[src/rtl/button_event_pkg.sv]
// Shared types and constants for the push-button event path.
// Consumed by button_event_detector and the board top.
package button_event_pkg;

    localparam int unsigned PRESS_COUNT_W = 8;

    typedef enum logic [1:0] {
        StIdle    = 2'd0,
        StPressed = 2'd1,
        StLong    = 2'd2
    } btn_state_t;

    function automatic logic state_is_held(input btn_state_t s);
        return (s == StPressed) || (s == StLong);
    endfunction

endpackage

[src/rtl/btn_synchronizer.sv]
// Reset-to-released flop chain for asynchronous, active-low button levels.
// Shared by every button input on the board top.
module btn_synchronizer #(
    parameter int unsigned SYNC_STAGES = 2
) (
    input  logic clk,
    input  logic rst,
    input  logic d_i,
    output logic q_o
);

    logic [SYNC_STAGES-1:0] sync_q;

    if (SYNC_STAGES < 2) begin : g_bad_stages
        $error("btn_synchronizer: SYNC_STAGES must be at least 2");
    end

    // Reset to all ones so a held button looks released until sampled afresh.
    always_ff @(posedge clk or posedge rst) begin
        if (rst) begin
            sync_q <= '1;
        end else begin
            sync_q <= {sync_q[SYNC_STAGES-2:0], d_i};
        end
    end

    assign q_o = sync_q[SYNC_STAGES-1];

endmodule

[src/rtl/button_event_detector.sv]
// Turns the debounced active-low button level into press / short / long event pulses
// plus a wrapping press count. Long-press classification is built only with BUTTON_LONG_PRESS_EN.
module button_event_detector
    import button_event_pkg::*;
#(
    parameter int unsigned LONG_PRESS_CYCLES = 16,
    parameter int unsigned SYNC_STAGES       = 2
) (
    input  logic                     clk,
    input  logic                     rst,
    input  logic                     btn_in,
    output logic                     press_pulse,
    output logic                     short_pulse,
    output logic                     long_pulse,
    output logic                     held,
    output logic [PRESS_COUNT_W-1:0] press_count
);

    if (LONG_PRESS_CYCLES < 2) begin : g_bad_long
        $error("button_event_detector: LONG_PRESS_CYCLES must be at least 2");
    end

    logic btn_s;

    btn_synchronizer #(
        .SYNC_STAGES (SYNC_STAGES)
    ) u_sync (
        .clk (clk),
        .rst (rst),
        .d_i (btn_in),
        .q_o (btn_s)
    );

    btn_state_t               state_q, state_d;
    logic                     press_q, press_d;
    logic                     short_q, short_d;
    logic                     held_q, held_d;
    logic [PRESS_COUNT_W-1:0] count_q, count_d;

`ifdef BUTTON_LONG_PRESS_EN
    localparam int unsigned    HoldW    = $clog2(LONG_PRESS_CYCLES);
    localparam logic [HoldW-1:0] HoldLast = HoldW'(LONG_PRESS_CYCLES - 1);

    logic             long_q, long_d;
    logic [HoldW-1:0] hold_cnt_q, hold_cnt_d;
    logic             hold_done;

    assign hold_done = (hold_cnt_q == HoldLast);
`endif

    // State register
    always_ff @(posedge clk or posedge rst) begin
        if (rst) begin
            state_q <= StIdle;
        end else begin
            state_q <= state_d;
        end
    end

    // Next-state logic; a release always takes priority over the threshold.
    always_comb begin
        state_d = state_q;
        unique case (state_q)
            StIdle: begin
                if (!btn_s) begin
                    state_d = StPressed;
                end
            end
            StPressed: begin
                if (btn_s) begin
                    state_d = StIdle;
`ifdef BUTTON_LONG_PRESS_EN
                end else if (hold_done) begin
                    state_d = StLong;
`endif
                end
            end
            StLong: begin
                if (btn_s) begin
                    state_d = StIdle;
                end
            end
            default: state_d = StIdle;
        endcase
    end

    // Output / datapath next values, registered below
    always_comb begin
        press_d = (state_q == StIdle) && (state_d == StPressed);
        short_d = (state_q == StPressed) && (state_d == StIdle);
        held_d  = state_is_held(state_d);
        count_d = press_d ? count_q + 1'b1 : count_q;
`ifdef BUTTON_LONG_PRESS_EN
        long_d     = (state_q == StPressed) && (state_d == StLong);
        hold_cnt_d = hold_cnt_q;
        if (press_d) begin
            hold_cnt_d = '0;
        end else if ((state_q == StPressed) && !btn_s && !hold_done) begin
            hold_cnt_d = hold_cnt_q + 1'b1;
        end
`endif
    end

    always_ff @(posedge clk or posedge rst) begin
        if (rst) begin
            press_q <= 1'b0;
            short_q <= 1'b0;
            held_q  <= 1'b0;
            count_q <= '0;
        end else begin
            press_q <= press_d;
            short_q <= short_d;
            held_q  <= held_d;
            count_q <= count_d;
        end
    end

`ifdef BUTTON_LONG_PRESS_EN
    always_ff @(posedge clk or posedge rst) begin
        if (rst) begin
            long_q     <= 1'b0;
            hold_cnt_q <= '0;
        end else begin
            long_q     <= long_d;
            hold_cnt_q <= hold_cnt_d;
        end
    end

    assign long_pulse = long_q;
`else
    assign long_pulse = 1'b0;
`endif

    assign press_pulse = press_q;
    assign short_pulse = short_q;
    assign held        = held_q;
    assign press_count = count_q;

endmodule

[config.mk]
export PLATFORM = asap7
export DESIGN_NAME = button_event_detector
export DESIGN_NICKNAME = d
export VERILOG_FILES = /design/src/rtl/button_event_pkg.sv /design/src/rtl/btn_synchronizer.sv /design/src/rtl/button_event_detector.sv
export SDC_FILE = /design/constraint.sdc
export NUM_CORES = 1
export LEC_CHECK = 0
export ABC_AREA = 1
export CORE_MARGIN = 2
export CORE_UTILIZATION = 40
export CORNER = BC
export CTS_CLUSTER_SIZE = 10
export DETAILED_ROUTE_END_ITERATION = 10
export DONT_BUFFER_PORTS = 1
export GPL_TIMING_DRIVEN = 0
export PLACE_DENSITY = 0.56
export SYNTH_ARGS = -nofsm -noshare
export SYNTH_HDL_FRONTEND = slang
export SYNTH_SLANG_ARGS = --single-unit
[constraint.sdc]
# times in ps, capacitances in fF
create_clock -name clk -period 380 [get_ports clk]
set_input_delay 19 -clock clk [delete_from_list [all_inputs] [get_ports clk]]
set_output_delay 19 -clock clk [all_outputs]
set_load 10 [all_outputs]
==> results.sh, run 1 <==
export IMPL_multi_input_area_um2=4.228
export IMPL_cts_root_buf="BUFx2"
export IMPL_drc=0
export IMPL_startpoint_type="flip-flop"
export IMPL_nets=92
export IMPL_area_delta_synth_final_pct=20.78
export IMPL_setup_tns_ps=0
export IMPL_worstSetupPathType="reg2out"
export IMPL_worstPathArrival_ps=138
export IMPL_crit_chain="INVx1"
export IMPL_cpMaxStageDelayCell="DFFASRHQNx1"
export IMPL_ir_worst_vdd_uv=9971
export IMPL_die_area_um2=84.58
export IMPL_hold_violations=0
export IMPL_synth_fa_ha_area_frac=0
export IMPL_worst_path_buf_inv=1
export IMPL_drt_wl_total_um=148
export IMPL_overflow=0
export IMPL_dp_slack_ps=225.8
export IMPL_r2r_end="press_count[6]$_DFFE_PP0P_"
export IMPL_timing_final_crit_period_ps=157.1
export IMPL_drive_gt1_frac=0.2955
export IMPL_clock_skew_final_ps=2.308
export IMPL_synth_avg_cell_area_um2=0.1637
export IMPL_critPathMaxStageDelay_ps=60
export IMPL_crit_family="flip-flops"
export IMPL_die_h_um=9.197
export IMPL_wire_per_inst_um=1.194
export IMPL_synth_seq_cells=15
export IMPL_clk_latency_ps=32
export IMPL_grt_pass1_vias=549
export IMPL_worstRegToRegCells=3
export IMPL_max_cap_violations=0
export IMPL_slew_headroom=0.6992
export IMPL_die_w_um=9.197
export IMPL_grt_total_usage=0.02336
export IMPL_fin_area_um2=13.05
export IMPL_syn_inst=66
export IMPL_fin_crit_sh=0.4134
export IMPL_gr_usage_m2=0.04585
export IMPL_status="complete, no violations"
export IMPL_hpwl_um=121.9
export IMPL_via_count=556
export IMPL_yosysUniqueCellTypes=17
export IMPL_grt_max_degree=16
export IMPL_critPathMaxFanout=4
export IMPL_cts_tree="built"
export IMPL_setup_violations=0
export IMPL_power_leakage_nw=5.233
export IMPL_slew_violations=0
export IMPL_cts_sinks=15
export IMPL_final_util=0.5234
export IMPL_synth_compound_area_frac=0.05938
export IMPL_cts_buffers_inserted=3
export IMPL_cp_startpoint="press_count[0]$_DFFE_PP0P_"
export IMPL_vias_per_cell=4.484
export IMPL_r2r_start="u_sync.sync_q[1]$_DFF_PP1_"
export IMPL_port_buffers=0
export IMPL_timing_fmax_mhz=6365
export IMPL_synth_comb_area_leader="simple AND/OR/NAND/NOR gates"
export IMPL_start_util=0.4333
export IMPL_busiest_layer="M2"
export IMPL_synth_xor_area_frac=0.04453
export IMPL_clockBufferDepth=2
export IMPL_fillCellCount=152
export IMPL_ant_nets=0
export IMPL_regArea_um2=5.686
export IMPL_cp_end_kind="output pin"
export IMPL_drt_iter0_drc=3
export IMPL_postPlaceCellArea_um2=12.47
export IMPL_clk_pin_slew_ps=20
export IMPL_grt_pass1_wl_um=253
export IMPL_yosysSeqAreaShare=0.5263
export IMPL_cp_required_ps=361
export IMPL_synthesis_area_um2=10.80
export IMPL_reg2reg_slack_ps=224
export IMPL_num_antenna_cells=0
export IMPL_first_pass_iters=2
export IMPL_grt_use_m3=0.03980
export IMPL_h_tree_depth=1
export IMPL_post_synth_and_or_nand_nor_area_fraction=0.2874
export IMPL_rsz0062_at_grt="false"
export IMPL_core_um2=24.93
export IMPL_post_cts_resized=0
export IMPL_whs_ps=5.581
export IMPL_worst_slew_pin_slew_ps=96.25
export IMPL_fin_ws_ps=222.9
export IMPL_ios=15
export IMPL_hold_path_class="in2async"
export IMPL_synth_warnings=1
export IMPL_power_density_nw_per_um2=17040
export IMPL_grtUsagem4=0.01922
export IMPL_gp_congestion=0.4965
export IMPL_rows=18
[synth_stat cells]
cell / n / area share
DFFASRHQNx1: 15 / 0.53
INVx1: 14 / 0.057
NOR2x1: 5 / 0.040
AOI21x1: 4 / 0.043
NAND2x2: 4 / 0.054
NOR2x2: 4 / 0.054
NAND2x1: 3 / 0.024
NOR3x1: 3 / 0.045
XOR2x2: 3 / 0.045
AND2x2: 2 / 0.016
AO21x1: 2 / 0.016
INVx2: 2 / 0.011
BUFx2: 1 / 0.0067
NAND3x2: 1 / 0.027
NOR3x2: 1 / 0.027
TIEHIx1: 1 / 0.0040
TIELOx1: 1 / 0.0040
[per-layer routing]
metal	routed length, um	up-vias
M6	0	0
M5	5	0
M2	58	311
M7	0	-
M1	-	215
M4	19	8
M3	65	22
[worst max-delay path by stage]
stage,slack (ps),cells past startpoint,endpoint
6_report,223,1,press_count[0]
5_1_grt,218,3,press_count[6]$_DFFE_PP0P_
4_1_cts,222,1,press_count[0]
3_5_place_dp,226,3,press_count[6]$_DFFE_PP0P_
3_3_place_gp,226,3,press_count[6]$_DFFE_PP0P_
2_1_floorplan,232,3,press_count[6]$_DFFE_PP0P_
[power by group]
part | internal [mW] | leakage [nW] | switching, mW
Clock | 0.0140 | 0.174 | 0.0190
Combinational | 0.0238 | 3.36 | 0.0768
Sequential | 0.0680 | 1.70 | 0.0207
Total | 0.106 | 5.23 | 0.117
[registers in the layout (all words and copies together) (netlist names)]
| register | count |
|---|---|
| press_pulse | 1 |
| held | 1 |
| state_q | 2 |
| u_sync.sync_q | 2 |
| short_pulse | 1 |
| press_count | 8 |
[cell families after synthesis]
kind of cell | count (synthesis)
compound gates | 6
xor+xnor | 3
buf+inv | 17
flops | 15
other cells | 2
simple gates | 23
[what timing repair did]
action                    4_1_cts  5_1_grt
hold endpoints to repair       14        0
hold buffers                    4        0
setup buffers                   0        0
[stage by stage]
step	power (mW)	std cells
after floorplan	0.1850	80
after global placement	0.1908	116
after detailed placement	0.1918	116
after CTS	0.2246	124
after global routing	0.2296	124
final	0.2224	124
[cells in the final DEF, fill, tap and decap left out]
cell type	count
DFFASRHQNx1	15
TIEHIx1	15
INVx1	14
BUFx2	9
NOR2x1	5
NAND2x2	4
NOR2x2	4
AOI21x1	4
XOR2x2	3
NAND2x1	3
NOR3x1	3
INVx2	2
AO21x1	2
AND2x2	2
NAND3x2	1
NOR3x2	1
TIELOx1	1
[final cells by class]
| cell class | count | share of cell area |
|---|---|---|
| sequential | 15 | 0.4358 |
| multi-input combinational | 32 | 0.3240 |
| tap | 36 | 0.08045 |
| inverter | 16 | 0.05587 |
| tie | 16 | 0.05363 |
| clock buffer | 4 | 0.02235 |
| timing repair buffer | 4 | 0.02235 |
| buffer | 1 | 0.005587 |
(Power assumes the default switching activity.)
==> run 2: changes to the inputs <==
clock period = 165 ps   (was 380 ps; I/O delays follow)
==> run 2 against run 1 <==
Against the previous run: clock-buffer cell count is the same; clock skew is 0.13 ps lower; largest cell class unchanged; die area stayed put; power is 130% higher; first-iteration DRC count increased by 130%; flip-flop and latch count is the same; final area up 2.8%.
==> results.sh, run 2 (synthesis results as in run 1) <==
export IMPL_area_delta_synth_final_pct=24.15
export IMPL_grt_pass1_vias=573
export IMPL_die_w_um=9.197
export IMPL_start_util=0.4333
export IMPL_grt_total_usage=0.02416
export IMPL_hold_path_class="in2async"
export IMPL_worst_slew_pin_slew_ps=80.86
export IMPL_status="complete, no violations"
export IMPL_die_h_um=9.197
export IMPL_ios=15
export IMPL_grt_max_degree=14
export IMPL_drc=0
export IMPL_clk_latency_ps=32
export IMPL_cts_tree="built"
export IMPL_busiest_layer="M2"
export IMPL_port_buffers=0
export IMPL_power_density_nw_per_um2=38320
export IMPL_grt_use_m3=0.04229
export IMPL_ir_worst_vdd_uv=22900
export IMPL_timing_fmax_mhz=6392
export IMPL_r2r_start="u_sync.sync_q[1]$_DFF_PP1_"
export IMPL_multi_input_area_um2=4.228
export IMPL_largest_register_ffs=8
export IMPL_fin_ws_ps=8.551
export IMPL_critPathMaxFanout=5
export IMPL_drt_wl_total_um=151
export IMPL_rows=18
export IMPL_wire_per_inst_um=1.171
export IMPL_r2r_end="press_count[6]$_DFFE_PP0P_"
export IMPL_dp_slack_ps=10.76
export IMPL_drt_iter0_drc=7
export IMPL_worstRegToRegCells=3
export IMPL_setup_violations=0
export IMPL_ant_nets=0
export IMPL_post_cts_resized=0
export IMPL_setup_tns_ps=0
export IMPL_regArea_um2=5.686
export IMPL_worstPathArrival_ps=176
export IMPL_grt_pass1_wl_um=262
export IMPL_nets=97
export IMPL_clock_skew_final_ps=2.183
export IMPL_cts_root_buf="BUFx2"
export IMPL_gp_congestion=0.4965
export IMPL_first_pass_iters=2
export IMPL_cp_end_kind="flip-flop"
export IMPL_cts_sinks=15
export IMPL_startpoint_type="flip-flop"
export IMPL_overflow=0
export IMPL_reg2reg_slack_ps=9
export IMPL_clockBufferDepth=2
export IMPL_fillCellCount=147
export IMPL_grtUsagem4=0.01922
export IMPL_core_um2=24.93
export IMPL_fin_area_um2=13.41
export IMPL_final_cell_mix="15 x DFFASRHQNx1, 15 x TIEHIx1, 14 x INVx1, 14 x BUFx2, 5 x NOR2x1"
export IMPL_post_cts_setup_buffers=0
export IMPL_slew_headroom=0.7473
export IMPL_hold_violations=0
export IMPL_cp_required_ps=185
export IMPL_worstSetupPathType="reg2reg"
export IMPL_clk_pin_slew_ps=19
export IMPL_gr_usage_m2=0.04703
export IMPL_power_leakage_nw=5.450
export IMPL_rsz0062_at_grt="false"
export IMPL_via_count=569
export IMPL_final_util=0.5380
export IMPL_postPlaceCellArea_um2=12.47
export IMPL_max_cap_violations=0
export IMPL_timing_final_crit_period_ps=156.4
export IMPL_whs_ps=8.395
export IMPL_slew_violations=0
export IMPL_vias_per_cell=4.411
export IMPL_die_area_um2=84.58
export IMPL_fin_crit_sh=0.9482
export IMPL_num_antenna_cells=0
export IMPL_drive_gt1_frac=0.3333
export IMPL_cts_buffers_inserted=3
export IMPL_h_tree_depth=1
export IMPL_hpwl_um=121.9
[run 2: cell count changes in the layout (fill, tap and decap cells not counted)]
cell,before,now
BUFx2,9,14
[run 2: stage by stage]
stage	power (mW)	cells
2_1_floorplan	0.4260	80
3_3_place_gp	0.4394	116
3_5_place_dp	0.4417	116
4_1_cts	0.5197	129
5_1_grt	0.5324	129
6_report	0.5141	129
[run 2: critical path: stages (launching register included)]
cell         delay, ps
DFFASRHQNx1         66
NAND3x2             30
NOR3x1              21
XOR2x2              27
[run 2: power breakdown]
| group | internal, mW | leakage (nW) | switching [mW] |
|---|---|---|---|
| Combinational | 0.0569 | 3.57 | 0.177 |
| Sequential | 0.156 | 1.70 | 0.0478 |
| Clock | 0.0323 | 0.174 | 0.0436 |
| Total | 0.246 | 5.45 | 0.268 |
[run 2: worst max-delay path by stage]
stage,startpoint,endpoint,cells past startpoint
6_report,u_sync.sync_q[1]$_DFF_PP1_,press_count[6]$_DFFE_PP0P_,3
2_1_floorplan,u_sync.sync_q[1]$_DFF_PP1_,press_count[6]$_DFFE_PP0P_,3
4_1_cts,u_sync.sync_q[1]$_DFF_PP1_,press_count[6]$_DFFE_PP0P_,3
3_5_place_dp,u_sync.sync_q[1]$_DFF_PP1_,press_count[6]$_DFFE_PP0P_,3
5_1_grt,u_sync.sync_q[1]$_DFF_PP1_,press_count[6]$_DFFE_PP0P_,3
3_3_place_gp,u_sync.sync_q[1]$_DFF_PP1_,press_count[6]$_DFFE_PP0P_,3
[run 2: repair_timing]
| action | 4_1_cts | 5_1_grt |
|---|---|---|
| hold buffers | 9 | 0 |
| endpoints found under the hold margin | 16 | 0 |
| setup endpoints to repair | 0 | 0 |
[run 2: final cells by class]
type | instances | share of cell area
timing repair buffer | 9 | 0.04891
inverter | 16 | 0.05435
buffer | 1 | 0.005435
clock buffer | 4 | 0.02174
sequential | 15 | 0.4239
tap | 36 | 0.07826
multi-input combinational | 32 | 0.3152
tie | 16 | 0.05217
[run 2: metal layers]
metal	up-vias	wire length, um
M7	-	0
M3	27	67
M1	225	-
M4	9	20
M5	0	5
M6	0	0
M2	308	57
